[config.mk]
export PLATFORM = ihp-sg13g2
export DESIGN_NAME = multicycle_ctrl_flat
export DESIGN_NICKNAME = d
export VERILOG_FILES = /design/src/rtl/multicycle_ctrl_if.sv /design/src/rtl/multicycle_ctrl.sv /design/src/flat_wrapper.sv
export SDC_FILE = /design/constraint.sdc
export NUM_CORES = 1
export LEC_CHECK = 0
export BUFFER_PORTS_ARGS = -buffer_cell sg13g2_buf_4
export CELL_PAD_IN_SITES_DETAIL_PLACEMENT = 2
export CELL_PAD_IN_SITES_GLOBAL_PLACEMENT = 2
export CORE_UTILIZATION = 37
export DETAILED_ROUTE_END_ITERATION = 8
export GPL_TIMING_DRIVEN = 0
export PLACE_DENSITY_LB_ADDON = 0.1
export SLEW_MARGIN = 40
export SYNTH_ARGS = -nofsm -noshare
export SYNTH_HDL_FRONTEND = slang
export SYNTH_SLANG_ARGS = --single-unit
[constraint.sdc]
create_clock -name clk -period 1.93 [get_ports clk]
set_input_delay 0.0965 -clock clk [delete_from_list [all_inputs] [get_ports clk]]
set_output_delay 0.0965 -clock clk [all_outputs]
set_load 0.01 [all_outputs]
[src/rtl/multicycle_ctrl_if.sv]
`default_nettype none
// ============================================================================
//  Module   : multicycle_ctrl_if
//  Brief    : Instruction/status inputs and datapath control outputs of the
//             multicycle controller.
//  Revision : 1.0
// ============================================================================
interface multicycle_ctrl_if;
    logic [5:0]  op;
    logic [5:0]  funct;
    logic        zero;
    logic        mem_ready;
    logic        pc_we;
    logic        ir_we;
    logic        mem_re;
    logic        mem_we;
    logic        reg_we;
    logic        regrt;
    logic        mem_to_reg;
    logic        illegal;
    logic [2:0]  aluop;
    logic [1:0]  alusrc_b;
    logic [1:0]  pc_src;
    logic [2:0]  state;
    logic [15:0] retired;

    modport master (
        output op, funct, zero, mem_ready,
        input  pc_we, ir_we, mem_re, mem_we, reg_we, regrt, mem_to_reg,
               illegal, aluop, alusrc_b, pc_src, state, retired
    );

    modport slave (
        input  op, funct, zero, mem_ready,
        output pc_we, ir_we, mem_re, mem_we, reg_we, regrt, mem_to_reg,
               illegal, aluop, alusrc_b, pc_src, state, retired
    );
endinterface
`default_nettype wire

[src/rtl/multicycle_ctrl.sv]
`default_nettype none
// ============================================================================
//  Module   : multicycle_ctrl
//  Brief    : Multicycle MIPS-subset control FSM with retired-instruction count.
//  Revision : 1.0
// ============================================================================
module multicycle_ctrl (
    input  wire logic         clk,
    input  wire logic         rst_n,
    multicycle_ctrl_if.slave  bus
);

    typedef enum logic [2:0] {
        ST_FETCH  = 3'd0,
        ST_DECODE = 3'd1,
        ST_EXEC   = 3'd2,
        ST_MEM    = 3'd3,
        ST_WB     = 3'd4,
        ST_TRAP   = 3'd7
    } state_t;

    localparam logic [2:0] c_cls_r    = 3'd0;
    localparam logic [2:0] c_cls_lw   = 3'd1;
    localparam logic [2:0] c_cls_sw   = 3'd2;
    localparam logic [2:0] c_cls_beq  = 3'd3;
    localparam logic [2:0] c_cls_addi = 3'd4;
    localparam logic [2:0] c_cls_j    = 3'd5;
    localparam logic [2:0] c_cls_bad  = 3'd7;

    localparam logic [2:0] c_alu_add = 3'b000;
    localparam logic [2:0] c_alu_sub = 3'b001;
    localparam logic [2:0] c_alu_and = 3'b010;
    localparam logic [2:0] c_alu_or  = 3'b011;
    localparam logic [2:0] c_alu_slt = 3'b100;

    localparam logic [1:0] c_srcb_reg   = 2'd0;
    localparam logic [1:0] c_srcb_four  = 2'd1;
    localparam logic [1:0] c_srcb_imm   = 2'd2;
    localparam logic [1:0] c_srcb_shimm = 2'd3;

    localparam logic [1:0] c_pc_alu    = 2'd0;
    localparam logic [1:0] c_pc_branch = 2'd1;
    localparam logic [1:0] c_pc_jump   = 2'd2;

    function automatic logic [2:0] classify(input logic [5:0] f_op, input logic [5:0] f_funct);
        logic [2:0] cls;
        cls = c_cls_bad;
        case (f_op)
            6'h00: begin
                case (f_funct)
                    6'h20, 6'h22, 6'h24, 6'h25, 6'h2A: cls = c_cls_r;
                    default:                           cls = c_cls_bad;
                endcase
            end
            6'h23:   cls = c_cls_lw;
            6'h2B:   cls = c_cls_sw;
            6'h04:   cls = c_cls_beq;
            6'h08:   cls = c_cls_addi;
            6'h02:   cls = c_cls_j;
            default: cls = c_cls_bad;
        endcase
        return cls;
    endfunction

    function automatic logic [2:0] alu_of_funct(input logic [5:0] f_funct);
        logic [2:0] alu;
        case (f_funct)
            6'h22:   alu = c_alu_sub;
            6'h24:   alu = c_alu_and;
            6'h25:   alu = c_alu_or;
            6'h2A:   alu = c_alu_slt;
            default: alu = c_alu_add;
        endcase
        return alu;
    endfunction

    state_t      r_state;
    logic [5:0]  r_op;
    logic [5:0]  r_funct;
    logic [15:0] r_retired;

    state_t      w_next;
    logic [2:0]  w_live_cls;
    logic [2:0]  w_cls;
    logic        w_retire;
    logic        w_pc_we, w_ir_we, w_mem_re, w_mem_we, w_reg_we;
    logic        w_regrt, w_mem_to_reg, w_illegal;
    logic [2:0]  w_aluop;
    logic [1:0]  w_alusrc_b, w_pc_src;

    // DECODE branches on the live fields; the captured copy is only valid afterwards.
    assign w_live_cls = classify(bus.op, bus.funct);
    assign w_cls      = classify(r_op, r_funct);

    always_comb begin
        w_pc_we      = 1'b0;
        w_ir_we      = 1'b0;
        w_mem_re     = 1'b0;
        w_mem_we     = 1'b0;
        w_reg_we     = 1'b0;
        w_regrt      = 1'b0;
        w_mem_to_reg = 1'b0;
        w_illegal    = 1'b0;
        w_aluop      = c_alu_add;
        w_alusrc_b   = c_srcb_reg;
        w_pc_src     = c_pc_alu;
        w_next       = ST_FETCH;
        case (r_state)
            ST_FETCH: begin
                w_mem_re   = 1'b1;
                w_alusrc_b = c_srcb_four;
                w_ir_we    = bus.mem_ready;
                w_pc_we    = bus.mem_ready;
                w_next     = bus.mem_ready ? ST_DECODE : ST_FETCH;
            end
            ST_DECODE: begin
                w_alusrc_b = c_srcb_shimm;
                if (w_live_cls == c_cls_j) begin
                    w_pc_we  = 1'b1;
                    w_pc_src = c_pc_jump;
                    w_next   = ST_FETCH;
                end else if (w_live_cls == c_cls_bad) begin
                    w_next = ST_TRAP;
                end else begin
                    w_next = ST_EXEC;
                end
            end
            ST_EXEC: begin
                case (w_cls)
                    c_cls_r: begin
                        w_aluop = alu_of_funct(r_funct);
                        w_next  = ST_WB;
                    end
                    c_cls_lw, c_cls_sw: begin
                        w_alusrc_b = c_srcb_imm;
                        w_next     = ST_MEM;
                    end
                    c_cls_addi: begin
                        w_alusrc_b = c_srcb_imm;
                        w_next     = ST_WB;
                    end
                    c_cls_beq: begin
                        w_aluop  = c_alu_sub;
                        w_pc_src = c_pc_branch;
                        w_pc_we  = bus.zero;
                        w_next   = ST_FETCH;
                    end
                    default: w_next = ST_FETCH;
                endcase
            end
            ST_MEM: begin
                if (w_cls == c_cls_lw) begin
                    w_mem_re = 1'b1;
                    w_next   = bus.mem_ready ? ST_WB : ST_MEM;
                end else if (w_cls == c_cls_sw) begin
                    w_mem_we = 1'b1;
                    w_next   = bus.mem_ready ? ST_FETCH : ST_MEM;
                end else begin
                    w_next = ST_FETCH;
                end
            end
            ST_WB: begin
                w_reg_we     = 1'b1;
                w_regrt      = (w_cls != c_cls_r);
                w_mem_to_reg = (w_cls == c_cls_lw);
                w_next       = ST_FETCH;
            end
            ST_TRAP: begin
                w_illegal = 1'b1;
                w_next    = ST_TRAP;
            end
            default: w_next = ST_FETCH;
        endcase
    end

    // Unused encodings 5/6 return to FETCH without counting as a retirement.
    assign w_retire = ((r_state == ST_DECODE) || (r_state == ST_EXEC) ||
                       (r_state == ST_MEM)    || (r_state == ST_WB)) &&
                      (w_next == ST_FETCH);

    always_ff @(posedge clk or negedge rst_n) begin
        if (!rst_n) begin
            r_state   <= ST_FETCH;
            r_op      <= 6'd0;
            r_funct   <= 6'd0;
            r_retired <= 16'd0;
        end else begin
            r_state <= w_next;
            if (r_state == ST_DECODE) begin
                r_op    <= bus.op;
                r_funct <= bus.funct;
            end
            if (w_retire) begin
                r_retired <= r_retired + 16'd1;
            end
        end
    end

    // Enables are gated by rst_n so they drop while reset is held, whatever the state.
    assign bus.pc_we      = w_pc_we  & rst_n;
    assign bus.ir_we      = w_ir_we  & rst_n;
    assign bus.mem_re     = w_mem_re & rst_n;
    assign bus.mem_we     = w_mem_we & rst_n;
    assign bus.reg_we     = w_reg_we & rst_n;
    assign bus.regrt      = w_regrt;
    assign bus.mem_to_reg = w_mem_to_reg;
    assign bus.illegal    = w_illegal;
    assign bus.aluop      = w_aluop;
    assign bus.alusrc_b   = w_alusrc_b;
    assign bus.pc_src     = w_pc_src;
    assign bus.state      = r_state;
    assign bus.retired    = r_retired;

endmodule
`default_nettype wire

[src/flat_wrapper.sv]
// flat-port wrapper written by rule: the top's interface ports become plain ports
module multicycle_ctrl_flat 
  (clk, rst_n, bus_op, bus_funct, bus_zero, bus_mem_ready, bus_pc_we, bus_ir_we, bus_mem_re, bus_mem_we, bus_reg_we, bus_regrt, bus_mem_to_reg, bus_illegal, bus_aluop, bus_alusrc_b, bus_pc_src, bus_state, bus_retired);
  multicycle_ctrl_if bus_i ();
  input  wire logic clk;
  input  wire logic rst_n;
  input wire logic [$bits(bus_i.op)-1:0] bus_op;
  input wire logic [$bits(bus_i.funct)-1:0] bus_funct;
  input wire logic [$bits(bus_i.zero)-1:0] bus_zero;
  input wire logic [$bits(bus_i.mem_ready)-1:0] bus_mem_ready;
  output wire logic [$bits(bus_i.pc_we)-1:0] bus_pc_we;
  output wire logic [$bits(bus_i.ir_we)-1:0] bus_ir_we;
  output wire logic [$bits(bus_i.mem_re)-1:0] bus_mem_re;
  output wire logic [$bits(bus_i.mem_we)-1:0] bus_mem_we;
  output wire logic [$bits(bus_i.reg_we)-1:0] bus_reg_we;
  output wire logic [$bits(bus_i.regrt)-1:0] bus_regrt;
  output wire logic [$bits(bus_i.mem_to_reg)-1:0] bus_mem_to_reg;
  output wire logic [$bits(bus_i.illegal)-1:0] bus_illegal;
  output wire logic [$bits(bus_i.aluop)-1:0] bus_aluop;
  output wire logic [$bits(bus_i.alusrc_b)-1:0] bus_alusrc_b;
  output wire logic [$bits(bus_i.pc_src)-1:0] bus_pc_src;
  output wire logic [$bits(bus_i.state)-1:0] bus_state;
  output wire logic [$bits(bus_i.retired)-1:0] bus_retired;
  assign bus_i.op = bus_op;
  assign bus_i.funct = bus_funct;
  assign bus_i.zero = bus_zero;
  assign bus_i.mem_ready = bus_mem_ready;
  assign bus_pc_we = bus_i.pc_we;
  assign bus_ir_we = bus_i.ir_we;
  assign bus_mem_re = bus_i.mem_re;
  assign bus_mem_we = bus_i.mem_we;
  assign bus_reg_we = bus_i.reg_we;
  assign bus_regrt = bus_i.regrt;
  assign bus_mem_to_reg = bus_i.mem_to_reg;
  assign bus_illegal = bus_i.illegal;
  assign bus_aluop = bus_i.aluop;
  assign bus_alusrc_b = bus_i.alusrc_b;
  assign bus_pc_src = bus_i.pc_src;
  assign bus_state = bus_i.state;
  assign bus_retired = bus_i.retired;
  multicycle_ctrl u_core (.clk(clk), .rst_n(rst_n), .bus(bus_i));
endmodule
==> out/metrics.yaml <==
drt:
  routedWlPerCell_um: 29.4
  viasPerCell: 5.98
  firstDrtPassIters: 4
  drc: 0
  vias: 1536
  drt_iter0_drc: 60
  wl_um: 7560
  antenna_left: 0
setup_path:
  worstSetupEndpointType: "output pin"
  worstPathCellList: "buf_8 -> buf_1 -> nor2_2 -> nand2_1 -> buf_1 -> buf_1 -> o21ai_1 -> buf_4"
  arrival_ns: 1.61
  path_class: "flip-flop to output pin"
  r2r_cells: 10
  cp_slowest_cell: "nand2_1"
  cp_num_cells: 8
  crit_required_ns: 1.83
  cp-start-kind: "flip-flop"
  cp_common_cell: "buf_1"
  critPathMaxStageDelay_ns: 0.26
  worstPathMaxFanout: 8
  path_buf_inv: 5
  cp_top_family: "buffers and inverters"
timing:
  finalSetupViolCount: 0
  maxSlewHeadroom_pct: 86.8
  hold_ws_ns: 0.0679
  tns_ns: 0
  worst_pin_slew_ns: 0.332
  max_freq_ghz: 0.585
  period_needed_ns: 1.71
  drv_fanout: 0
  rsz0062_at_grt: "no"
  fin_skew_ns: 0.00478
  hold_violations: 0
  slew_violations: 0
  finalCritPeriodShare_pct: 88.6
synthesis:
  yosys_warnings: 1
  synth_cell_types: 29
  yosysSeqAreaShare_pct: 47.8
  synth.avg_cell_area_um2: 17.3
  synth-seq-cells: 31
  syn_area_mm2: 0.00318
  synthesis.instances: 184
  syn-num-nets: 200
placed_design:
  dp_hpwl_um: 6230
  place_area_mm2: 0.00397
  io_buffer_count: 49
  gp_congestion: 0.490
global_route:
  grt_pass1_vias: 1719
  grtUsageTotal_pct: 7.04
  antenna_found_initial: 0
  grt_max_degree: 9
  grt_pass1_wl_um: 12300
  grt_overflow: 0
clock_network:
  cts-resized-gates: 0
  clkLatencyLatePin_ns: 0.22
  cts-root-buf: "buf_4"
  clock_path_buffers: 2
  cts_made_buffers: 9
  htree_num_levels: 3
  cts_tree: "built"
  clk_pin_slew_worst_paths_ns: 0.04
  cts_sinks: 31
floorplan:
  core-area_mm2: 0.00836
  taps: 0
  dieArea_mm2: 0.0163
  initial_core_util_pct: 38.0
  die_y_um: 128
  die_w_um: 128
  io_pins: 50
  rows: 24
layout:
  antenna_cells: 0
  drive_above_1_share_pct: 25.7
  fin_area_mm2: 0.00412
  final_common_cell: "buf_4"
  final_cell_mix: "buf_4, dfrbpq_1, nand2_1"
  synthToLayoutAreaGrowth_pct: 29.9
  num-nets-final: 274
power_and_ir_drop:
  powerDensity_mw_per_mm2: 610
  vdd_ir_drop_max_mv: 9.25
  power.leakage_nw: 289
hold_path:
  hp-class: "primary input to flip-flop"
  min_path_cells: 2
outcome:
  status: "complete, no violations"
run:
  max-cap-violations: 0
stage by stage:
stage / power [mW] / std cells / setup WS, ns / util, %
floorplan: 1.81 / 184 / 0.711 / -
CTS: 2.52 / 254 / 0.129 / 49.1
global route: 2.67 / 257 / 0.0301 / 49.3
finish: 2.51 / 257 / 0.221 / 49.3
global placement: 2.12 / 233 / 0.522 / 46.5
detailed placement: 2.19 / 244 / 0.155 / 47.4
layer usage:
| metal | GRT usage [%] | routed length (um) | vias to the layer above |
|---|---|---|---|
| Metal1 | - | - | 810 |
| Metal2 | 20.1 | 4620 | 718 |
| Metal4 | 0 | 41 | 0 |
| Metal5 | 0 | 0 | - |
| Metal3 | 9.41 | 2900 | 8 |
worst paths after layout:
kind                                             start                endpoint  slack [ns]
worst min-delay path                      bus_funct[0]       u_core.r_funct[0]        0.07
worst max register to register     u_core.bus.state[1]  u_core.bus.retired[12]        0.29
worst max-delay path               u_core.bus.state[1]         bus_alusrc_b[1]        0.22
min in group asynchronous                        rst_n       u_core.r_funct[3]        0.20
max in group asynchronous                        rst_n       u_core.r_funct[4]        1.17
worst min register to register  u_core.bus.retired[15]  u_core.bus.retired[15]        0.29
state kept, by name, summed over array words and instances, names as in the netlist:
name	flops
u_core.bus.state	3
u_core.bus.retired	16
u_core.r_op	6
u_core.r_funct	6
synth_stat cells (all sizes together):
cell,count,area (um^2)
and3,2,25.4
nand3b,3,38.1
nand4,7,76.2
nor4,6,76.2
and4,2,29.0
or2,4,36.3
or3,2,25.4
nor2b,7,63.5
nor3,6,61.7
xor2,1,14.5
and2,9,81.6
inv,7,38.1
dfrbpq,31,1520
nand3,10,90.7
nand2b,7,63.5
buf,6,111
xnor2,15,218
mux2,12,218
a21oi,7,63.5
o21ai,6,54.4
nor2,14,105
nand2,16,116
a221oi,2,29.0
a22oi,2,21.7
report_power, final:
group	switching [mW]	internal, mW
Sequential	0.148	1.17
Combinational	0.391	0.483
Clock	0.152	0.172
layout make-up:
| class | count | area (um^2) |
|---|---|---|
| repair buffers | 63 | 813 |
| plain buffers | 6 | 111 |
| fillers | 535 | 4240 |
| multi-input cells | 140 | 1510 |
| clock inverters | 1 | 5.44 |
| clock buffers | 9 | 131 |
| flip-flops and latches | 31 | 1520 |
| inverters | 7 | 38.1 |
kinds of logic after synthesis:
group,count (synthesis),synth area share [%]
AOI/OAI and AO/OA,17,5.31
xor gates and xnor gates,16,7.31
buffers and inverters,13,4.69
DFF,31,47.8
muxes,12,6.86
and+or+nand+nor,95,28.0
what timing repair did:
action,4_1_cts,5_1_grt
setup buffers,0,3
hold buffers,0,0
endpoints found under the setup margin,0,1
Note: power is estimated with default switching activity, not from simulation.
